## config.mk

```make
export PLATFORM = asap7
export DESIGN_NAME = instr_fetch_unit
export DESIGN_NICKNAME = d
export VERILOG_FILES = /design/src/rtl/cpu_pkg.sv /design/src/rtl/instr_fetch_unit_pc_next_mux.sv /design/src/rtl/instr_fetch_unit.sv
export SDC_FILE = /design/constraint.sdc
export NUM_CORES = 1
export LEC_CHECK = 0
export ABC_CLOCK_PERIOD_IN_PS = 460
export BUFFER_PORTS_ARGS = -buffer_cell BUFx2_ASAP7_75t_R
export CAP_MARGIN = 10
export CORE_UTILIZATION = 45
export CORNER = BC
export CTS_BUF_LIST = BUFx2_ASAP7_75t_R BUFx4_ASAP7_75t_R BUFx8_ASAP7_75t_R
export CTS_CLUSTER_DIAMETER = 15
export CTS_CLUSTER_SIZE = 16
export DETAILED_ROUTE_END_ITERATION = 8
export MAX_ROUTING_LAYER = M5
export PLACE_DENSITY = 0.78
export SYNTH_ARGS = -nofsm -noshare
export SYNTH_HDL_FRONTEND = slang
export SYNTH_HIERARCHICAL = 1
export SYNTH_MINIMUM_KEEP_SIZE = 0
export SYNTH_SLANG_ARGS = --single-unit
```

## constraint.sdc

```tcl
# times in ps, capacitances in fF
create_clock -name clk -period 460 [get_ports clk]
set_input_delay 23 -clock clk [delete_from_list [all_inputs] [get_ports clk]]
set_output_delay 23 -clock clk [all_outputs]
set_load 0.5 [all_outputs]
```

## src/rtl/cpu_pkg.sv

```systemverilog
// Shared CPU constants, fetch FSM encoding and opcodes.
// Imported by the fetch stage and its helpers.
package cpu_pkg;

  localparam int ADDR_W = 10;
  localparam int DATA_W = 32;
  localparam int CNT_W  = 16;
  localparam int RESET_PC = 0;
  localparam logic [31:0] HLT_WORD = 32'h0000_0000;

  typedef enum logic [1:0] {
    BOOT = 2'd0,
    RUN  = 2'd1,
    HALT = 2'd2
  } fetch_state_e;

  localparam logic [5:0] OP_RTYPE = 6'h00;
  localparam logic [5:0] OP_J     = 6'h02;
  localparam logic [5:0] OP_BEQ   = 6'h04;
  localparam logic [5:0] OP_BNE   = 6'h05;
  localparam logic [5:0] OP_ADDI  = 6'h08;
  localparam logic [5:0] OP_LW    = 6'h23;
  localparam logic [5:0] OP_SW    = 6'h2B;

endpackage

```

## src/rtl/instr_fetch_unit_pc_next_mux.sv

```systemverilog
// Next-PC selector: redirect > stall > increment (wraps).
// Ports: pc, target, redirect, stall in; pc_next out.
module pc_next_mux #(
  parameter int ADDR_W = 10
) (
  input  logic [ADDR_W-1:0] pc,
  input  logic [ADDR_W-1:0] target,
  input  logic              redirect,
  input  logic              stall,
  output logic [ADDR_W-1:0] pc_next
);

  // Redirect and stall may both be high; the
  // older control transfer must win.
  always_comb begin
    pc_next = pc + ADDR_W'(1);
    priority case (1'b1)
      redirect: pc_next = target;
      stall:    pc_next = pc;
      default:  pc_next = pc + ADDR_W'(1);
    endcase
  end

endmodule

```

## src/rtl/instr_fetch_unit.sv

```systemverilog
// IF stage: owns the PC, drives the 1-cycle ROM, parks on HLT.
// Ports: stall/redirect in, imem addr/data, IF/ID bundle, halted, fetch_count.
module instr_fetch_unit #(
  parameter int ADDR_W = cpu_pkg::ADDR_W,
  parameter int DATA_W = cpu_pkg::DATA_W,
  parameter logic [DATA_W-1:0] HLT_WORD = DATA_W'(cpu_pkg::HLT_WORD),
  parameter int RESET_PC = cpu_pkg::RESET_PC,
  parameter int CNT_W = cpu_pkg::CNT_W
) (
  input  logic              clk,
  input  logic              rst_n,
  input  logic              stall,
  input  logic              redirect,
  input  logic [ADDR_W-1:0] redirect_target,
  input  logic [DATA_W-1:0] imem_data,
  output logic [ADDR_W-1:0] imem_addr,
  output logic [DATA_W-1:0] if_instr,
  output logic [ADDR_W-1:0] if_pc,
  output logic [ADDR_W-1:0] if_pc_plus1,
  output logic              if_valid,
  output logic              halted,
  output logic [CNT_W-1:0]  fetch_count
);
  import cpu_pkg::*;

  fetch_state_e      state_q, state_d;
  logic [ADDR_W-1:0] pc_q, pc_next;
  logic              valid_q;
  logic [CNT_W-1:0]  cnt_q;
  logic              accept;

  pc_next_mux #(.ADDR_W(ADDR_W)) u_mux (
    .pc       (pc_q),
    .target   (redirect_target),
    .redirect (redirect),
    .stall    (stall),
    .pc_next  (pc_next)
  );

  // In RUN the ROM is addressed with pc_next so
  // imem_data lines up with pc_q after the edge.
  always_comb begin
    state_d   = state_q;
    imem_addr = pc_q;
    if_valid  = 1'b0;
    halted    = 1'b0;
    unique case (state_q)
      BOOT: state_d = RUN;
      RUN: begin
        imem_addr = pc_next;
        if_valid  = valid_q & ~redirect;
        if (if_valid && !stall &&
            imem_data == HLT_WORD)
          state_d = HALT;
      end
      HALT: halted = 1'b1;
      default: state_d = BOOT;
    endcase
  end

  assign accept = if_valid & ~stall;

  always_ff @(posedge clk or negedge rst_n) begin
    if (!rst_n) begin
      state_q <= BOOT;
      pc_q    <= ADDR_W'(RESET_PC);
      valid_q <= 1'b0;
      cnt_q   <= '0;
    end else begin
      state_q <= state_d;
      valid_q <= (state_d == RUN);
      // Entering HALT keeps the HLT address.
      if (state_q == RUN && state_d == RUN)
        pc_q <= pc_next;
      if (accept && cnt_q != {CNT_W{1'b1}})
        cnt_q <= cnt_q + CNT_W'(1);
    end
  end

  assign if_instr    = imem_data;
  assign if_pc       = pc_q;
  assign if_pc_plus1 = pc_q + ADDR_W'(1);
  assign fetch_count = cnt_q;

endmodule

```

==> results.py <==
metrics = {
    "floorplanning": {
        "initial_utilization": 0.465,
        "ios": 126,
        "std_cell_rows": 31,
        "die_height_um": 10.6,
        "design.die.area_sq_um": 112,
        "core-area_sq_um": 71.4,
        "chipWidth_um": 10.6,
    },
    "timing": {
        "fin_hold_ws_ps": 2.06,
        "setup_viol": 0,
        "worst_pin_slew_ps": 95.2,
        "fmax_ghz": 3.40,
        "finalSetupTns_ps": 0,
        "finalClockSkew_ps": 4.44,
        "hold_violations": 0,
        "final_worst_setup_slack_ps": 166,
        "fin_crit_ps": 294,
        "relSlewSlack": 0.702,
        "fin_max_slew_vios": 0,
        "post-route-period-util": 0.639,
        "grt_setup_unrepaired": "false",
    },
    "routing": {
        "detail_route.drc_violations": 0,
        "drt_first_pass_iters": 4,
        "vias_per_cell": 6.21,
        "post_drt_wl_per_cell_um": 1.74,
        "total_wirelength_of_the_detailed_routed_design_um": 767,
        "drt_first_iter_violations": 35,
        "routed-via-count": 2743,
        "ant_nets": 0,
    },
    "clocking": {
        "cts_tree": "built",
        "clkSinkCount": 28,
        "htree_num_levels": 1,
        "clock_transition_at_the_registers_of_the_reported_paths_ps": 36,
        "clk_latency_ps": 39,
        "max-clock-path-buffers": 2,
        "cts_root_buffer": "BUFx2_ASAP7_75t_R",
        "cts-buffers-inserted": 3,
        "post_cts.resized_instances": 0,
    },
    "pwr": {
        "final_power_mw": 0.318,
        "power_leakage_nw": 22.5,
        "power_density_relative_to_cell_area_mw_per_mm2": 7440,
        "irDropWorstVdd_mv": 1.93,
    },
    "place": {
        "dp_cells": 437,
        "place.detailed.hpwl_um": 655,
        "gp_congestion": 0.569,
        "placed_area_sq_um": 42.4,
        "pre_cts_slack_ps": 214,
        "io_port_bufs": 125,
    },
    "global_routing": {
        "global_route.usage.total": 0.107,
        "maximum_number_of_pins_on_one_net_before_global_route_repair": 29,
        "globalRouteOverflowTotal": 0,
        "via_count_of_the_first_global_routing_pass": 2689,
        "grt_first_pass_wirelength_um": 1230,
    },
    "layout": {
        "area_added_between_synthesis_and_finish_pct": 28.7,
        "final_cell_count_no_fill": 442,
        "final_layout_size_suffix_gt1_frac": 0.492,
        "core_util_final": 0.599,
        "final_design_area_no_fill_sq_um": 42.8,
        "diodes_inserted": 0,
        "finalNetCount": 427,
    },
    "logic_synthesis": {
        "yosys_register_bits": 28,
        "syn_area_per_cell_sq_um": 0.127,
        "synth-seq-area-share": 0.319,
        "syn_inst": 262,
        "synthesis.area_sq_um": 33.2,
        "synthDominantAreaCellType": "DFFASRHQNx1_ASAP7_75t_R",
        "yosys.area.top_type_share": 0.319,
        "ys_top_cells_by_count": "36 x INVx1_ASAP7_75t_R, 35 x BUFx2_ASAP7_75t_R, 28 x DFFASRHQNx1_ASAP7_75t_R",
        "ys_top_cells_by_area": "DFFASRHQNx1_ASAP7_75t_R 32%, XNOR2x2_ASAP7_75t_R 8.2%, BUFx2_ASAP7_75t_R 7.7%",
        "synthFlopType": "DFFASRHQNx1_ASAP7_75t_R",
        "async_flop_share": 1.00,
        "yosysMostFrequentCell": "INVx1_ASAP7_75t_R",
        "synthDistinctLibCells": 36,
        "yosys_warnings": 33,
    },
    "setup_path": {
        "setup.worst_path.class": "reg -> out",
        "cp_data_arrival_time_ps": 271,
        "setup.worst_path.start_class": "flip-flop",
        "cp.required_ps": 437,
        "crit_path_max_fanout": 9,
        "critPathCaptureType": "primary output",
    },
    "outcome": {
        "status": "finished, final reports clean",
    },
    "flow_run": {
        "cap_viol_max_count": 0,
    },
    "hold_path": {
        "worst_hold_class": "in -> async",
    },
}
cell usage in the layout (no fill, tap or decap), types with 2 or more instances in the layout:
cell | Yosys | layout
OR4x1_ASAP7_75t_R | 9 | 9
NAND2x1_ASAP7_75t_R | 13 | 13
AND2x2_ASAP7_75t_R | 13 | 13
AND4x1_ASAP7_75t_R | 3 | 3
OR3x2_ASAP7_75t_R | 2 | 2
AO21x1_ASAP7_75t_R | 9 | 9
OA211x2_ASAP7_75t_R | 3 | 3
OAI22x1_ASAP7_75t_R | 9 | 9
AND3x1_ASAP7_75t_R | 5 | 5
OR3x1_ASAP7_75t_R | 14 | 14
NOR2x1_ASAP7_75t_R | 8 | 8
AND5x2_ASAP7_75t_R | 2 | 2
XNOR2x2_ASAP7_75t_R | 17 | 17
AO221x1_ASAP7_75t_R | 2 | 2
OA21x2_ASAP7_75t_R | 6 | 6
OAI21x1_ASAP7_75t_R | 15 | 15
TIEHIx1_ASAP7_75t_R | 1 | 28
INVx1_ASAP7_75t_R | 36 | 36
INVx3_ASAP7_75t_R | 1 | 2
OR4x2_ASAP7_75t_R | 2 | 2
NOR3x1_ASAP7_75t_R | 2 | 2
DFFASRHQNx1_ASAP7_75t_R | 28 | 28
XOR2x1_ASAP7_75t_R | 2 | 2
AND5x1_ASAP7_75t_R | 2 | 2
BUFx2_ASAP7_75t_R | 35 | 129
OR5x1_ASAP7_75t_R | 7 | 7
OR2x2_ASAP7_75t_R | 3 | 3
XOR2x2_ASAP7_75t_R | 3 | 3
final timing paths:
check / startpoint / to / slack, ps / depth (start not counted)
max: if_pc[0] / imem_addr[9] / 166 / 8
min: rst_n / fetch_count[7] / 2 / 2
max reg2reg: fetch_count[2] / fetch_count[11] / 233 / 5
min reg2reg: fetch_count[15] / fetch_count[15] / 44 / 1
max in group asynchronous: rst_n / fetch_count[4] / 432 / 2
min in group clk: redirect_target[4] / if_pc[4] / 10 / 5
final cells by class:
type | count | area (sq um)
fillers | 419 | 28.6
multi-input cells | 156 | 17.9
flip-flops and latches | 28 | 10.6
repair buffers | 126 | 9.19
well taps | 62 | 1.81
inverters | 38 | 1.74
tie cells | 28 | 1.22
clock buffers | 3 | 0.219
clock inverters | 1 | 0.0729
kinds of logic after synthesis:
logic type                count (synthesis)  synth area share
AOI/OAI and AO/OA                        46             0.161
DFF                                      28             0.319
xor gates and xnor gates                 23             0.112
buffers and inverters                    77             0.140
other                                     1           0.00132
and+or+nand+nor                          87             0.266
state kept, by name (all words and copies together), names as in the netlist:
name and cells:
fetch_count 16, if_pc 10, state_q 1, valid_q 1
power by group:
| part | internal [mW] | total (mW) | switching [mW] |
|---|---|---|---|
| Combinational | 0.0870 | 0.146 | 0.0594 |
| Sequential | 0.105 | 0.133 | 0.0282 |
| Clock | 0.0103 | 0.0386 | 0.0282 |
| Total | 0.202 | 0.318 | 0.116 |
routing by layer:
metal / up-vias / wire length (um) / GRT usage
M7: - / 0 / -
M6: 0 / 0 / -
M5: 0 / 44 / 0.0294
M4: 51 / 108 / 0.0327
M3: 205 / 349 / 0.164
M2: 1428 / 265 / 0.178
M1: 1059 / - / -
worst max-delay path, cell delays in order, from the launching register on:
cell and delay, ps:
DFFASRHQNx1_ASAP7_75t_R 64, INVx1_ASAP7_75t_R 39, INVx3_ASAP7_75t_R 12, OR3x1_ASAP7_75t_R 26, OA211x2_ASAP7_75t_R 23, OR3x2_ASAP7_75t_R 25
NAND2x1_ASAP7_75t_R 15, OAI21x1_ASAP7_75t_R 11, BUFx2_ASAP7_75t_R 16
timing repair:
item | 4_1_cts | 5_1_grt
hold buffers | 1 | 0
endpoints found under the hold margin | 28 | 0
setup buffers | 0 | 0
Note: power is estimated with default switching activity, not from simulation.
